`src/rtl/alu_arbiter.sv`:
```
// Two-requester round-robin front end for one shared, variable-latency ALU.
// One command is in flight at a time; a missing ALU_VLD becomes a timeout response.
module alu_arbiter #(
  parameter int DATA_WIDTH = 8,
  parameter int TIMEOUT    = 8
) (
  input  logic                    CLK,
  input  logic                    RST,
  input  logic                    REQ0,
  input  logic                    REQ1,
  input  logic [DATA_WIDTH-1:0]   A0,
  input  logic [DATA_WIDTH-1:0]   B0,
  input  logic [DATA_WIDTH-1:0]   A1,
  input  logic [DATA_WIDTH-1:0]   B1,
  input  logic [3:0]              FUNC0,
  input  logic [3:0]              FUNC1,
  output logic                    GNT0,
  output logic                    GNT1,
  output logic [DATA_WIDTH-1:0]   ALU_A,
  output logic [DATA_WIDTH-1:0]   ALU_B,
  output logic [3:0]              ALU_FUNC,
  output logic                    ALU_EN,
  input  logic [2*DATA_WIDTH-1:0] ALU_OUT,
  input  logic                    ALU_VLD,
  output logic [2*DATA_WIDTH-1:0] RSP_DATA,
  output logic                    RSP_VLD0,
  output logic                    RSP_VLD1,
  output logic                    RSP_ERR,
  output logic                    BUSY
);

  localparam int               TMR_W     = $clog2(TIMEOUT + 1);
  localparam logic [TMR_W-1:0] TMR_LIMIT = TMR_W'(TIMEOUT);

  typedef enum logic [1:0] {
    S_IDLE = 2'd0,
    S_WAIT = 2'd1,
    S_RESP = 2'd2
  } state_e;

  state_e                  state_q, state_d;
  logic [TMR_W-1:0]        timer_q, timer_d;
  logic                    last_q, last_d;
  logic                    gnt0_q, gnt0_d;
  logic                    gnt1_q, gnt1_d;
  logic [DATA_WIDTH-1:0]   alu_a_q, alu_a_d;
  logic [DATA_WIDTH-1:0]   alu_b_q, alu_b_d;
  logic [3:0]              alu_func_q, alu_func_d;
  logic                    alu_en_q, alu_en_d;
  logic [2*DATA_WIDTH-1:0] rsp_data_q, rsp_data_d;
  logic                    rsp_vld0_q, rsp_vld0_d;
  logic                    rsp_vld1_q, rsp_vld1_d;
  logic                    rsp_err_q, rsp_err_d;
  logic                    busy_q, busy_d;
  logic                    win;

  always_comb begin
    state_d    = state_q;
    timer_d    = timer_q;
    last_d     = last_q;
    gnt0_d     = 1'b0;
    gnt1_d     = 1'b0;
    alu_a_d    = alu_a_q;
    alu_b_d    = alu_b_q;
    alu_func_d = alu_func_q;
    alu_en_d   = alu_en_q;
    rsp_data_d = rsp_data_q;
    rsp_vld0_d = 1'b0;
    rsp_vld1_d = 1'b0;
    rsp_err_d  = rsp_err_q;
    win        = 1'b0;

    case (state_q)
      S_IDLE: begin
        if (REQ0 || REQ1) begin
          // On contention the requester that was not served last wins.
          win        = (REQ0 && REQ1) ? ~last_q : REQ1;
          last_d     = win;
          gnt0_d     = ~win;
          gnt1_d     = win;
          alu_a_d    = win ? A1 : A0;
          alu_b_d    = win ? B1 : B0;
          alu_func_d = win ? FUNC1 : FUNC0;
          alu_en_d   = 1'b1;
          timer_d    = '0;
          state_d    = S_WAIT;
        end
      end

      S_WAIT: begin
        // A result arriving on the last allowed cycle still counts as success.
        if (ALU_VLD) begin
          rsp_data_d = ALU_OUT;
          rsp_err_d  = 1'b0;
          alu_en_d   = 1'b0;
          state_d    = S_RESP;
        end else if (timer_q == TMR_LIMIT) begin
          rsp_data_d = '0;
          rsp_err_d  = 1'b1;
          alu_en_d   = 1'b0;
          state_d    = S_RESP;
        end else begin
          timer_d = timer_q + 1'b1;
        end
      end

      S_RESP: begin
        rsp_vld0_d = ~last_q;
        rsp_vld1_d = last_q;
        state_d    = S_IDLE;
      end

      default: begin
        state_d  = S_IDLE;
        alu_en_d = 1'b0;
      end
    endcase

    busy_d = (state_d != S_IDLE);
  end

  always_ff @(posedge CLK) begin
    if (RST) begin
      state_q    <= S_IDLE;
      timer_q    <= '0;
      last_q     <= 1'b1;
      gnt0_q     <= 1'b0;
      gnt1_q     <= 1'b0;
      alu_a_q    <= '0;
      alu_b_q    <= '0;
      alu_func_q <= '0;
      alu_en_q   <= 1'b0;
      rsp_data_q <= '0;
      rsp_vld0_q <= 1'b0;
      rsp_vld1_q <= 1'b0;
      rsp_err_q  <= 1'b0;
      busy_q     <= 1'b0;
    end else begin
      state_q    <= state_d;
      timer_q    <= timer_d;
      last_q     <= last_d;
      gnt0_q     <= gnt0_d;
      gnt1_q     <= gnt1_d;
      alu_a_q    <= alu_a_d;
      alu_b_q    <= alu_b_d;
      alu_func_q <= alu_func_d;
      alu_en_q   <= alu_en_d;
      rsp_data_q <= rsp_data_d;
      rsp_vld0_q <= rsp_vld0_d;
      rsp_vld1_q <= rsp_vld1_d;
      rsp_err_q  <= rsp_err_d;
      busy_q     <= busy_d;
    end
  end

  assign GNT0     = gnt0_q;
  assign GNT1     = gnt1_q;
  assign ALU_A    = alu_a_q;
  assign ALU_B    = alu_b_q;
  assign ALU_FUNC = alu_func_q;
  assign ALU_EN   = alu_en_q;
  assign RSP_DATA = rsp_data_q;
  assign RSP_VLD0 = rsp_vld0_q;
  assign RSP_VLD1 = rsp_vld1_q;
  assign RSP_ERR  = rsp_err_q;
  assign BUSY     = busy_q;

endmodule

```
`config.mk`:
```
export PLATFORM = ihp-sg13g2
export DESIGN_NAME = alu_arbiter
export DESIGN_NICKNAME = d
export VERILOG_FILES = /design/src/rtl/alu_arbiter.sv
export SDC_FILE = /design/constraint.sdc
export NUM_CORES = 1
export LEC_CHECK = 0
export ABC_AREA = 1
export BUFFER_PORTS_ARGS = -buffer_cell sg13g2_buf_2
export CAP_MARGIN = 5
export CORE_ASPECT_RATIO = 1.1
export CORE_MARGIN = 20
export CORE_UTILIZATION = 44
export CTS_CLUSTER_DIAMETER = 30
export CTS_CLUSTER_SIZE = 4
export DETAILED_ROUTE_END_ITERATION = 12
export GPL_ROUTABILITY_DRIVEN = 0
export PLACE_DENSITY = 0.77
export SKIP_LAST_GASP = 1
export SYNTH_ARGS = -nofsm -noshare
export SYNTH_HDL_FRONTEND = slang
export SYNTH_SLANG_ARGS = --single-unit
```
`constraint.sdc`:
```
create_clock -name CLK -period 0.94 [get_ports CLK]
set_input_delay 0.047 -clock CLK [delete_from_list [all_inputs] [get_ports CLK]]
set_output_delay 0.047 -clock CLK [all_outputs]
set_load 0.01 [all_outputs]
```
`ihp-sg13g2_excerpts/config.mk`:
```
# Excerpt of ihp-sg13g2/config.mk
# The design's config.mk overrides what is set with ?=.
export DONT_USE_CELLS += \
sg13g2_lgcp_1 \
sg13g2_sighold \
sg13g2_slgcp_1 \
sg13g2_dfrbp_2
export IO_PLACER_V ?= Metal2
export IO_PLACER_H ?= Metal3
export MIN_ROUTING_LAYER    ?= Metal2
export MAX_ROUTING_LAYER    ?= Metal5
```
`ihp-sg13g2_excerpts/tech.lef`:
```
# Excerpt of ihp-sg13g2/lef/sg13g2_tech.lef
LAYER Metal1
  TYPE ROUTING ;
  DIRECTION HORIZONTAL ;
  PITCH 0.42 ;
  WIDTH 0.16 ;
END Metal1
LAYER Metal2
  TYPE ROUTING ;
  DIRECTION VERTICAL ;
  PITCH 0.48 ;
  WIDTH 0.20 ;
END Metal2
LAYER Metal3
  TYPE ROUTING ;
  DIRECTION HORIZONTAL ;
  PITCH 0.42 ;
  WIDTH 0.20 ;
END Metal3
LAYER Metal4
  TYPE ROUTING ;
  DIRECTION VERTICAL ;
  PITCH 0.48 ;
  WIDTH 0.20 ;
END Metal4
LAYER Metal5
  TYPE ROUTING ;
  DIRECTION HORIZONTAL ;
  PITCH 0.42 ;
  WIDTH 0.20 ;
END Metal5
# Excerpt of ihp-sg13g2/lef/sg13g2_stdcell.lef
SITE CoreSite
  CLASS CORE ;
  SIZE 0.48 BY 3.78 ;
END CoreSite
```
`ihp-sg13g2_excerpts/setRC.tcl`:
```
# Excerpt of ihp-sg13g2/setRC.tcl
# kohm/um and pF/um, for estimates until the routed wires are extracted.
set_layer_rc -layer Metal2 -resistance 2.53519E-03 -capacitance 1.69121E-04
set_layer_rc -layer Metal3 -resistance 1.54329E-03 -capacitance 1.82832E-04
set_layer_rc -layer Metal4 -resistance 6.31424E-04 -capacitance 1.66454E-04
set_layer_rc -layer Metal5 -resistance 6.84051E-04 -capacitance 8.57431E-05
set_wire_rc -signal -resistance 2.07259E-03 -capacitance 1.73072E-04
set_wire_rc -clock -resistance 2.48603E-03 -capacitance 1.44812E-04
```
`ihp-sg13g2_excerpts/cells.lib`:
```
/* Excerpt of the cell library that the flow read, with its values unchanged. Cells: for some kinds
   of gate, the type with the most total area after synthesis of run 1. It also covers part of the
   worst setup path after synthesis of run 1. Delay tables are given for some arcs of that path, cut
   to the rows and columns near its slews and loads. The other tables are samples, cut to their
   first index points. Other cells, attributes and tables are omitted. */
/* ihp-sg13g2/lib/sg13g2_stdcell_typ_1p20V_25C.lib */
library (sg13g2_stdcell_typ_1p20V_25C) {
  delay_model : table_lookup;
  capacitive_load_unit (1,pf);
  leakage_power_unit : "1pW";
  time_unit : "1ns";
  voltage_unit : "1V";
  nom_temperature : 25;
  nom_voltage : 1.2;
  operating_conditions (sg13g2_stdcell_typ_1p20V_25C) {
    process : 1;
    temperature : 25;
    voltage : 1.2;
  }
  power_lut_template (POWER_7x7ds1) {
    variable_1 : input_transition_time;
    variable_2 : total_output_net_capacitance;
  }
  lu_table_template (TIMING_DELAY_7x7ds1) {
    variable_1 : input_net_transition;
    variable_2 : total_output_net_capacitance;
  }
  power_lut_template (passive_POWER_7x1ds1) {
    variable_1 : input_transition_time;
  }
  cell (sg13g2_a21oi_1) {
    area : 9.072;
    cell_leakage_power : 114.477;
    pin (Y) {
      direction : "output";
      function : "!((A1*A2)+B1)";
      timing () {
        related_pin : "A1";
        timing_sense : negative_unate;
        timing_type : combinational;
        cell_fall (TIMING_DELAY_7x7ds1) {
          index_1 ("0.0186, 0.0966, 0.174");
          index_2 ("0.001, 0.0234, 0.039");
          values ( \
            "0.0394872, 0.134277, 0.198303", \
            "0.0686326, 0.176287, 0.240891", \
            "0.0868663, 0.213236, 0.281434" \
          );
        }
      }
    }
    pin (A1) {
      direction : "input";
      capacitance : 0.00301392;
    }
    pin (A2) {
      direction : "input";
      capacitance : 0.00304949;
    }
    pin (B1) {
      direction : "input";
      capacitance : 0.00287829;
    }
  }
  cell (sg13g2_buf_1) {
    area : 7.2576;
    cell_leakage_power : 110.317;
    pin (X) {
      direction : "output";
      function : "A";
    }
    pin (A) {
      direction : "input";
      capacitance : 0.00226339;
    }
  }
  cell (sg13g2_buf_4) {
    area : 14.5152;
    pin (X) {
      direction : "output";
      function : "A";
      timing () {
        related_pin : "A";
        timing_sense : positive_unate;
        timing_type : combinational;
        cell_fall (TIMING_DELAY_7x7ds1) {
          index_1 ("0.0186, 0.0966");
          index_2 ("0.001, 0.0936");
          values ( \
            "0.0624446, 0.126646", \
            "0.0998451, 0.165055" \
          );
        }
      }
    }
    pin (A) {
      direction : "input";
      capacitance : 0.00370215;
    }
  }
  cell (sg13g2_dfrbpq_1) {
    area : 48.9888;
    cell_leakage_power : 510.516;
    pin (Q) {
      direction : "output";
      function : "IQ";
      timing () {
        related_pin : "CLK";
        timing_sense : non_unate;
        timing_type : rising_edge;
        cell_rise (TIMING_DELAY_7x7ds1) {
          index_1 ("0.0186, 0.0966");
          index_2 ("0.001, 0.0234");
          values ( \
            "0.156312, 0.221556", \
            "0.193883, 0.259702" \
          );
        }
      }
    }
    pin (CLK) {
      direction : "input";
      capacitance : 0.00276968;
      internal_power () {
        rise_power (passive_POWER_7x1ds1) {
          index_1 ("0.0186, 0.0966");
          values ( \
            "0.0110468, 0.0106605" \
          );
        }
      }
    }
    pin (D) {
      direction : "input";
      capacitance : 0.00141962;
    }
    pin (RESET_B) {
      direction : "input";
      capacitance : 0.00508666;
    }
    ff (IQ,IQN) {
      clear : "RESET_B'";
      clocked_on : "CLK";
      next_state : "D";
    }
  }
  cell (sg13g2_inv_1) {
    area : 5.4432;
    pin (Y) {
      direction : "output";
      function : "!(A)";
      timing () {
        related_pin : "A";
        timing_sense : negative_unate;
        timing_type : combinational;
        cell_fall (TIMING_DELAY_7x7ds1) {
          index_1 ("0.0186, 0.0966");
          index_2 ("0.001, 0.0234");
          values ( \
            "0.0198838, 0.0721482", \
            "0.0396842, 0.11785" \
          );
        }
      }
    }
    pin (A) {
      direction : "input";
      capacitance : 0.00286745;
    }
  }
  cell (sg13g2_nand3_1) {
    area : 9.072;
    cell_leakage_power : 87.1848;
    pin (Y) {
      direction : "output";
      function : "!(A*B*C)";
      internal_power () {
        related_pin : "C";
        rise_power (POWER_7x7ds1) {
          index_1 ("0.0186, 0.0966, 0.174");
          index_2 ("0.001, 0.0234");
          values ( \
            "0.00232837, 0.00234017", \
            "0.00211818, 0.00223454", \
            "0.00217747, 0.0021787" \
          );
        }
      }
    }
    pin (A) {
      direction : "input";
      capacitance : 0.00287977;
    }
    pin (B) {
      direction : "input";
      capacitance : 0.00300949;
    }
    pin (C) {
      direction : "input";
      capacitance : 0.00297917;
    }
  }
  cell (sg13g2_nor2_2) {
    area : 10.8864;
    pin (Y) {
      direction : "output";
      function : "!(A+B)";
      timing () {
        related_pin : "B";
        timing_sense : negative_unate;
        timing_type : combinational;
        cell_rise (TIMING_DELAY_7x7ds1) {
          index_1 ("0.0186, 0.0966");
          index_2 ("0.0234, 0.039");
          values ( \
            "0.0993172, 0.144975", \
            "0.133242, 0.179925" \
          );
        }
      }
    }
    pin (A) {
      direction : "input";
      capacitance : 0.00580332;
    }
    pin (B) {
      direction : "input";
      capacitance : 0.00560432;
    }
  }
}
```
======== Use of the excerpt's cells after synthesis of run 1 ========
instances and area
  cell                           count  total area (µm²)
  dfrbpq_1                       50     2,449.4
  nand3_1                        54     489.9
  a21oi_1                        26     235.9
  buf_1                          12     87.1
  inv_1                          11     59.9
  buf_4                          3      43.5
  nor2_2                         2      21.8
  types not in the excerpt (15)  96     807.4
  total                          254    4,194.9

======== Slew, load and delay along the worst setup path after synthesis of run 1 ========
OpenSTA, ideal clock, no wires.
start of the path
  kind .................................... register -> register
  clock arrival at the launching flip-flop .. 0.0000 ns
arcs
  cell      timing arc  transitions  slew at the input (ns)  fanout  load (pF)  arc delay (ns)
  dfrbpq_1  CLK->Q      rise->rise   0.0000                  4       0.0146     0.1870
  inv_1     A->Y        rise->fall   0.0694                  2       0.0083     0.0554
  nor2_2    B->Y        fall->rise   0.0409                  9       0.0287     0.1245
  inv_2     A->Y        rise->fall   0.1358                  6       0.0172     0.0725
  a21o_1    B1->X       fall->fall   0.0518                  1       0.0036     0.1113
  buf_4     A->X        fall->fall   0.0295                  9       0.0263     0.0853
  buf_4     A->X        fall->fall   0.0351                  10      0.0286     0.0896
  nand2_1   A->Y        fall->rise   0.0370                  1       0.0030     0.0338
  a21oi_1   A1->Y       rise->fall   0.0316                  1       0.0014     0.0462
at the end point
  data arrival time ....................... 0.8055 ns
  data required time ...................... 0.8140 ns
  path slack .............................. 0.0085 ns

==> results of run 1 <==
repair_timing:
item | 4_1_cts | 5_1_grt
setup buffers | 2 | 3
resized for setup | 5 | 40
cloned | 0 | 0
pin swaps | 1 | 6
endpoints found under the hold margin | 22 | 7
hold buffers | 30 | 8
setup endpoints to repair | 19 | 44
layer usage:
metal   global-route usage [%]  part of all wire [%]  vias up
Metal1                       -                     -     1284
Metal2                   22.29                    59     1062
Metal3                   10.91                    39       48
Metal4                  0.2292                   2.4        0
Metal5                       0                     0        -
report_power, final:
part | internal (mW) | switching [mW]
sequential | 3.06 | 0.0549
combinational | 0.353 | 0.347
clock | 0.372 | 0.466
total | 3.79 | 0.868
cells by family after synthesis:
logic type      after synthesis  synth area share, %
simple gates                138                27.94
flops                        50                58.39
compound gates               35                7.872
buf+inv                      30                5.623
other cells                   1               0.1730
registers in the layout (all words and copies together) (netlist names):
register / count
GNT1: 1
ALU_B: 8
RSP_ERR: 1
BUSY: 1
ALU_EN: 1
state_q: 2
GNT0: 1
last_q: 1
ALU_A: 8
RSP_VLD0: 1
RSP_DATA: 16
timer_q: 4
ALU_FUNC: 4
RSP_VLD1: 1
cell type report:
type,count,area [um2]
Clock buffer,9,130.6
Clock inverter,6,32.66
Fill cell,438,2508
Inverter,14,85.28
Multi-Input combinational cell,173,1618
Sequential cell,50,2455
Tie cell,50,362.9
Timing Repair Buffer,178,1912
path summary, 6_finish.rpt:
check,endpoint,cells after the start,slack [ps],from
hold / removal,ALU_FUNC[0],3,10,FUNC1[0]
hold reg to reg,RSP_ERR,2,300,RSP_ERR
setup / recovery,ALU_A[4],8,-50,state_q[0]
setup reg to reg,ALU_A[4],8,-50,state_q[0]
worst register-to-register path: cells and delay by family, from the launching register on:
kind / cells / stage delay (ps)
buffers and inverters: 3 / 310
and+or+nand+nor: 4 / 300
DFF: 1 / 200
AOI/OAI and AO/OA: 1 / 70
stage by stage:
stage	cells	instance area, um2	TNS [ps]
floorplan	303	4551	0
CTS	470	6283	0
finish	480	6597	-420.7
detailed placement	423	5603	-46.56
global placement	423	5603	0
global route	480	6597	-2085
placed cells by master (no fill, tap or decap), drive strengths merged:
cell type / Yosys / layout
nor2: 11 / 11
nand3: 54 / 54
a21oi: 27 / 27
dlygate4sd3: 0 / 38
inv: 14 / 20
nor2b: 1 / 1
nor4: 2 / 2
tiehi: 1 / 50
and2: 1 / 1
o21ai: 6 / 6
a21o: 2 / 2
nand2b: 1 / 1
dfrbpq: 50 / 50
nor3: 5 / 5
nand2: 63 / 63
buf: 16 / 149
==> impl_metrics.env, run 1 <==
export IMPL_outcome="complete, but fails checks"
export IMPL_violations="negative setup slack"
export IMPL_fp_dieArea_um2=18950
export IMPL_cts_buffers=9
export IMPL_cts_root_buf="buf_4"
export IMPL_vias=2394
export IMPL_metal3WireLength_mm=4.413
export IMPL_syn_inst=254
export IMPL_finalWirelength_mm=11.32
export IMPL_core_um2=9105
export IMPL_clkTransAtPathRegs_ps=50
export IMPL_cts_buffer_depth=2
export IMPL_syn_mean_instance_area_um2=16.52
export IMPL_row_count=26
export IMPL_cts_sinks=50
export IMPL_setup_viol=14
export IMPL_dp_hpwl_mm=8.000
export IMPL_rsz0062_at_grt="true"
export IMPL_grt_pass1_wl_mm=16.39
export IMPL_drtPass1Iterations=4
export IMPL_taps=0
export IMPL_final_core_util_pct=72.46
export IMPL_clk_latency_ps=230
export IMPL_crit_path_end_kind="register"
export IMPL_setup_ws_ps=-54.04
export IMPL_drt_iter0_drc=146
export IMPL_ant_nets=0
export IMPL_crit_top_cell="buf_2"
export IMPL_cp_max_fo=5
export IMPL_ir_drop_v=0.01109
export IMPL_crit_path_start_kind="register"
export IMPL_drv_fanout=0
export IMPL_synth_common_cells="nand3_1, nand2_1, dfrbpq_1"
export IMPL_finalPower_mw=4.654
export IMPL_syn_cell_area_um2=4195
export IMPL_area_growth_pct=57.27
export IMPL_crit_family="buffers and inverters"
export IMPL_finalCritPeriodShare_pct=105.7
export IMPL_synth_top_cell_by_area="dfrbpq_1"
export IMPL_diodes=0
export IMPL_finClkSkew_ps=7.538
export IMPL_dp_slack_ps=-12.40
export IMPL_hold_viol=0
export IMPL_cts_tree="built"
export IMPL_cellPowerDensity_nw_per_um2=705.4
export IMPL_relSlewSlack_pct=91.58
export IMPL_critical_path_arrival_ps=1100
export IMPL_whs_ps=12.77
export IMPL_synth_most_common_cell="nand3_1"
export IMPL_initial_utilization_pct=46.07
export IMPL_worst_path_largest_cell_delay_ps=200
export IMPL_fmax_mhz=1006
export IMPL_crit_required_ps=1050
export IMPL_maxSlewViolCount=0
export IMPL_synth_top_area_share_pct=58.39
export IMPL_synth_seq_cells=50
export IMPL_avgRoutedWirePerCell_um=23.58
export IMPL_place_port_buffers=103
export IMPL_synth_cell_types=22
export IMPL_hold_class="in2reg"
export IMPL_synthFlopType="dfrbpq_1"
export IMPL_final_nets=537
export IMPL_htree_levels=3
export IMPL_die_w_um=133.1
export IMPL_maxCapViolations=0
export IMPL_ios=104
export IMPL_drc=0
export IMPL_metal2_length_mm=6.632
export IMPL_slowest_stage="dfrbpq_2"
export IMPL_grt_pass1_vias=2490
export IMPL_dr_wl_metal4_um=271
export IMPL_grt_start_max_net_pins=9
export IMPL_grt_usage_pct=7.955
export IMPL_post_drt_via_cell_ratio=4.988
export IMPL_ys_seq_area_share_pct=58.39
export IMPL_cp_buffers_inverters=3
export IMPL_antenna_found_initial=0
export IMPL_worstSetupPathType="reg2reg"
export IMPL_grt_ovfl_total=0
export IMPL_yosysWarnings=1
export IMPL_die_h_um=142.4
export IMPL_leakagePower_nw=201.1
export IMPL_path_cells="nor2_2, o21ai_1, buf_1, nor3_2, buf_2, buf_2, nand2_1, nand3_1"
export IMPL_tightest_slew_ps=211.2
export IMPL_synth_top_cells_by_area="dfrbpq_1, nand3_1, nand2_1, a21oi_1, nand2_2"
export IMPL_fin_crit_ps=994.0
export IMPL_drive_gt1_share_pct=37.29
No activity file was read; power rests on OpenSTA's default activity.
==> inputs of run 2 (changes only) <==
- CORE_UTILIZATION: 44 -> 49
- PLACE_DENSITY: 0.77 -> 0.81
- clock period: 0.94 -> 1.1 ns (I/O delays scaled with it)
==> run 2 against run 1 <==
Against the previous run:
- the flow now finishes without violations
- critical path type unchanged
- global-route usage up 0.35 points
- clock power down 15%
- non-clock buffer count down 23
- largest cell class unchanged
- clock skew down 2.6 ps
- sequential cell count unchanged
- first-iteration DRC count down 41%
- sequential power down 15%
- count of clock-buffer cells in the layout unchanged
==> impl_metrics.env, run 2 (synthesis gave the netlist of run 1 again) <==
export IMPL_tightest_slew_ps=280.8
export IMPL_worstSetupPathType="reg2reg"
export IMPL_cts_buffers=9
export IMPL_finalWirelength_mm=10.76
export IMPL_final_common_cell="buf_2"
export IMPL_cp_buffers_inverters=2
export IMPL_layout_common_cells="buf_2, nand3_1, nand2_1, dfrbpq_1, tiehi"
export IMPL_r2r_start="state_q[0]"
export IMPL_outcome="finished clean"
export IMPL_setup_ws_ps=67.97
export IMPL_leakagePower_nw=154.8
export IMPL_antenna_found_initial=0
export IMPL_slowest_stage="dfrbpq_1"
export IMPL_initial_utilization_pct=52.64
export IMPL_final_nets=514
export IMPL_post_drt_via_cell_ratio=5.013
export IMPL_drtPass1Iterations=4
export IMPL_clkPwrFrac_pct=18.4
export IMPL_cts_sinks=50
export IMPL_cts_buffer_depth=2
export IMPL_hold_viol=0
export IMPL_p_seq_share_pct=68.5
export IMPL_htree_levels=3
export IMPL_finalCritPeriodShare_pct=93.82
export IMPL_crit_path_start_kind="register"
export IMPL_cp_max_fo=8
export IMPL_ant_nets=0
export IMPL_maxSlewViolCount=0
export IMPL_drive_gt1_share_pct=29.98
export IMPL_finClkSkew_ps=4.918
export IMPL_avgRoutedWirePerCell_um=23.55
export IMPL_drt_iter0_drc=86
export IMPL_vias=2291
export IMPL_maxCapViolations=0
export IMPL_relSlewSlack_pct=88.80
export IMPL_finalPower_mw=3.885
export IMPL_critical_path_arrival_ps=1150
export IMPL_dp_hpwl_mm=8.269
export IMPL_path_cells="nor2_2, o21ai_1, nor3_2, buf_2, buf_2, nand2_1, nand3_1"
export IMPL_fin_tns_setup_ps=0
export IMPL_core_um2=7969
export IMPL_drc=0
export IMPL_p_comb_share_pct=13.2
export IMPL_fmax_mhz=969.0
export IMPL_clk_latency_ps=230
export IMPL_grt_usage_pct=8.308
export IMPL_crit_family="simple AND/OR/NAND/NOR gates"
export IMPL_setup_viol=0
export IMPL_grt_ovfl_total=0
export IMPL_dp_slack_ps=80.09
export IMPL_row_count=24
export IMPL_fp_dieArea_um2=17570
export IMPL_place_port_buffers=103
export IMPL_fin_cells=457
export IMPL_cellPowerDensity_nw_per_um2=635.1
export IMPL_cts_root_buf="buf_4"
export IMPL_area_growth_pct=45.85
export IMPL_largest_reg_flops=16
export IMPL_taps=0
export IMPL_hold_class="in2reg"
export IMPL_crit_required_ps=1220
export IMPL_power_switching_mw=0.7108
export IMPL_crit_top_cell="buf_2"
export IMPL_grt_pass1_wl_mm=15.86
export IMPL_startpoint="state_q[0]"
export IMPL_clkTransAtPathRegs_ps=50
export IMPL_ios=104
export IMPL_grt_start_max_net_pins=9
export IMPL_intPower_mw=3.174
export IMPL_die_w_um=128.2
export IMPL_worst_path_largest_cell_delay_ps=210
export IMPL_cts_tree="built"
export IMPL_diodes=0
export IMPL_die_h_um=137.0
export IMPL_grt_pass1_vias=2267
export IMPL_sw_frac_of_total_pct=18.30
export IMPL_placedCellCount=416
export IMPL_drv_fanout=0
export IMPL_whs_ps=12.79
export IMPL_fin_crit_ps=1032
export IMPL_hp_start="A0[3]"
export IMPL_crit_path_end_kind="register"
export IMPL_ir_drop_v=0.005702
run 2: final cells by class:
class,count,area (um2)
tie,50,362.9
clock inverter,6,32.66
timing repair buffer,155,1551
inverter,14,81.65
multi-input combinational,173,1510
sequential,50,2449
clock buffer,9,130.6
fill,365,1851
run 2: worst register-to-register path, delay by kind of cell, from the launching register on:
family | cells | stage delay (ps)
buffers and inverters | 2 | 250
AO/OA/AOI/OAI | 1 | 150
AND/OR/NAND/NOR | 4 | 310
flip-flops | 1 | 210
run 2: final timing paths:
kind,end,slack (ps),depth (start not counted)
worst max-delay path,ALU_B[2],70,7
worst min-delay path,ALU_A[3],10,3
worst max register to register,ALU_B[2],70,7
worst min register to register,timer_q[3],300,2
run 2: power groups by stage:
stage | Combinational (mW) | Clock [mW] | Sequential, mW
3_5_place_dp | 0.446 | 0 | 2.69
3_3_place_gp | 0.434 | 0 | 2.69
2_1_floorplan | 0.196 | 0 | 2.71
5_1_grt | 0.564 | 0.794 | 2.67
6_report | 0.512 | 0.713 | 2.66
4_1_cts | 0.496 | 0.732 | 2.66
run 2: metal layers:
metal	wire length (um)	GRT usage, %	share of wire, %
Metal2	6095	22.70	57
Metal3	4267	11.49	40
Metal4	400	0.1801	3.7
Metal5	0	0	0
run 2: stage by stage:
step                area, um2  util, %
global route             6118    76.78
detailed placement       5528    69.38
global placement         5528    69.38
CTS                      6051    75.93
floorplan                4551        -
finish                   6118    76.78
run 2: timing repair:
item                                   CTS  global route
setup buffers                            0             1
endpoints found under the hold margin   21             3
setup endpoints to repair                0            25
resized for setup                        0             3
hold buffers                            22             3
==> inputs of run 3 (changes only) <==
- CORE_MARGIN: 20 -> 22
==> run 3 against run 2 <==
Against the previous run:
- clock power is 1% higher
- sequential share of layout area is 0.49 points higher
- non-clock buffer count is 8 lower
- global-route usage is 0.77 points lower
- die area is 6.1% higher
- sequential cell count stayed put
- critical path depth is 1 higher
- design area is 1.2% lower
- combinational power is 1% lower
- total power hardly changed
==> impl_metrics.env, run 3 (synthesis gave the netlist of run 1 again) <==
export IMPL_rsz0062_at_grt="true"
export IMPL_finalCritPeriodShare_pct=93.25
export IMPL_finClkSkew_ps=4.931
export IMPL_ff2ff_path_depth=8
export IMPL_ant_nets=0
export IMPL_outcome="finished clean"
export IMPL_setup_viol=0
export IMPL_place_port_buffers=103
export IMPL_cp_max_fo=8
export IMPL_leakagePower_nw=184.0
export IMPL_final_core_util_pct=72.81
export IMPL_whs_ps=7.051
export IMPL_diodes=0
export IMPL_crit_path_start_kind="register"
export IMPL_metal3WireLength_mm=4.202
export IMPL_crit_path_end_kind="register"
export IMPL_ir_drop_v=0.006575
export IMPL_initial_utilization_pct=50.54
export IMPL_fin_cells=449
export IMPL_r2r_start="state_q[0]"
export IMPL_hp_start="ALU_OUT[13]"
export IMPL_grt_pass1_wl_mm=15.29
export IMPL_routed_top_layer="Metal4"
export IMPL_drive_gt1_share_pct=30.96
export IMPL_grt_ovfl_total=0
export IMPL_cts_buffer_depth=2
export IMPL_fin_crit_ps=1026
export IMPL_die_h_um=141.0
export IMPL_critical_path_arrival_ps=1140
export IMPL_largest_reg_flops=16
export IMPL_grt_pass1_vias=2252
export IMPL_clk_latency_ps=230
export IMPL_cts_buffers=9
export IMPL_avgRoutedWirePerCell_um=23.58
export IMPL_rrSetupSlack_ps=70
export IMPL_fp_dieArea_um2=18650
export IMPL_post_drt_via_cell_ratio=5.009
export IMPL_metal2_length_mm=6.049
export IMPL_cts_setup_buffers=0
export IMPL_fin_tns_setup_ps=0
export IMPL_vias=2249
export IMPL_htree_levels=3
export IMPL_final_common_cell="buf_2"
export IMPL_maxSlewViolCount=0
export IMPL_min_path_cells=3
export IMPL_final_nets=506
export IMPL_hold_viol=0
export IMPL_cts_sinks=50
export IMPL_cellPowerDensity_nw_per_um2=642.8
export IMPL_hold_class="in2reg"
export IMPL_fmax_mhz=974.9
export IMPL_drt_iter0_drc=142
export IMPL_layout_common_cells="buf_2, nand3_1, nand2_1, dfrbpq_1, tiehi"
export IMPL_dp_hpwl_mm=8.159
export IMPL_maxCapViolations=0
export IMPL_grt_start_max_net_pins=9
export IMPL_clkTransAtPathRegs_ps=50
export IMPL_grt_usage_pct=7.542
export IMPL_cts_tree="built"
export IMPL_place_area_um2=5547
export IMPL_row_count=25
export IMPL_finalWirelength_mm=10.59
export IMPL_dr_wl_metal4_um=334
export IMPL_startpoint="state_q[0]"
export IMPL_core_um2=8301
export IMPL_placedCellCount=414
export IMPL_drc=0
export IMPL_final_cell_area_um2=6044
export IMPL_tightest_slew_ps=182.2
export IMPL_taps=0
export IMPL_area_growth_pct=44.07
export IMPL_worstSetupPathType="reg2reg"
export IMPL_drtPass1Iterations=4
export IMPL_crit_required_ps=1210
export IMPL_die_w_um=132.2
export IMPL_drv_fanout=0
export IMPL_antenna_found_initial=0
export IMPL_relSlewSlack_pct=92.73
export IMPL_cts_root_buf="buf_4"
export IMPL_ios=104
[run 3: changes by cell type in the layout (fill, tap and decap cells not counted)]
cell and change:
buf_2 -1, buf_8 +1, dlygate4sd3_1 -5, nor3_2 -1, buf_1 -6, buf_4 +3
nor3_1 +1
[run 3: worst max-delay path, stage by stage (launching register included)]
cell,delay [ps]
dfrbpq_1,220
nor2_2,50
o21ai_1,60
buf_4,160
buf_2,130
nand2_2,120
nand2b_1,60
nand2_1,50
nor2_1,50
[run 3: cell type report]
cell class                      count  area, um2
Clock inverter                      6      32.66
Tie cell                           50      362.9
Fill cell                         372       2257
Timing Repair Buffer              147       1484
Sequential cell                    50       2449
Inverter                           14      81.65
Multi-Input combinational cell    173       1502
Clock buffer                        9      130.6
[run 3: per-stage QoR]
step / setup slack (ps) / total power, mW
2_1_floorplan: 168.5 / 2.903
3_3_place_gp: 111.3 / 3.130
3_5_place_dp: 87.61 / 3.145
4_1_cts: 28.24 / 3.875
5_1_grt: -31.43 / 4.021
6_report: 74.21 / 3.885
[run 3: power breakdown]
group          internal, mW  switching (mW)
clock network         0.318           0.402
registers              2.61          0.0467
logic                 0.239           0.266
total                  3.17           0.714
[run 3: repair_timing]
action                                  4_1_cts  5_1_grt
endpoints found under the hold margin        13        7
gates resized for setup                       0        2
endpoints found under the setup margin        0       25
hold buffers                                 13        7
[run 3: path summary, 6_finish.rpt]
kind | endpoint
hold reg to reg | RSP_ERR
setup reg to reg | timer_q[1]
hold / removal | RSP_DATA[13]
setup / recovery | timer_q[1]
[run 3: per-layer routing]
metal,vias up,global-route usage [%]
Metal3,49,10.63
Metal2,975,20.91
Metal5,-,0
Metal4,0,0
Metal1,1225,-
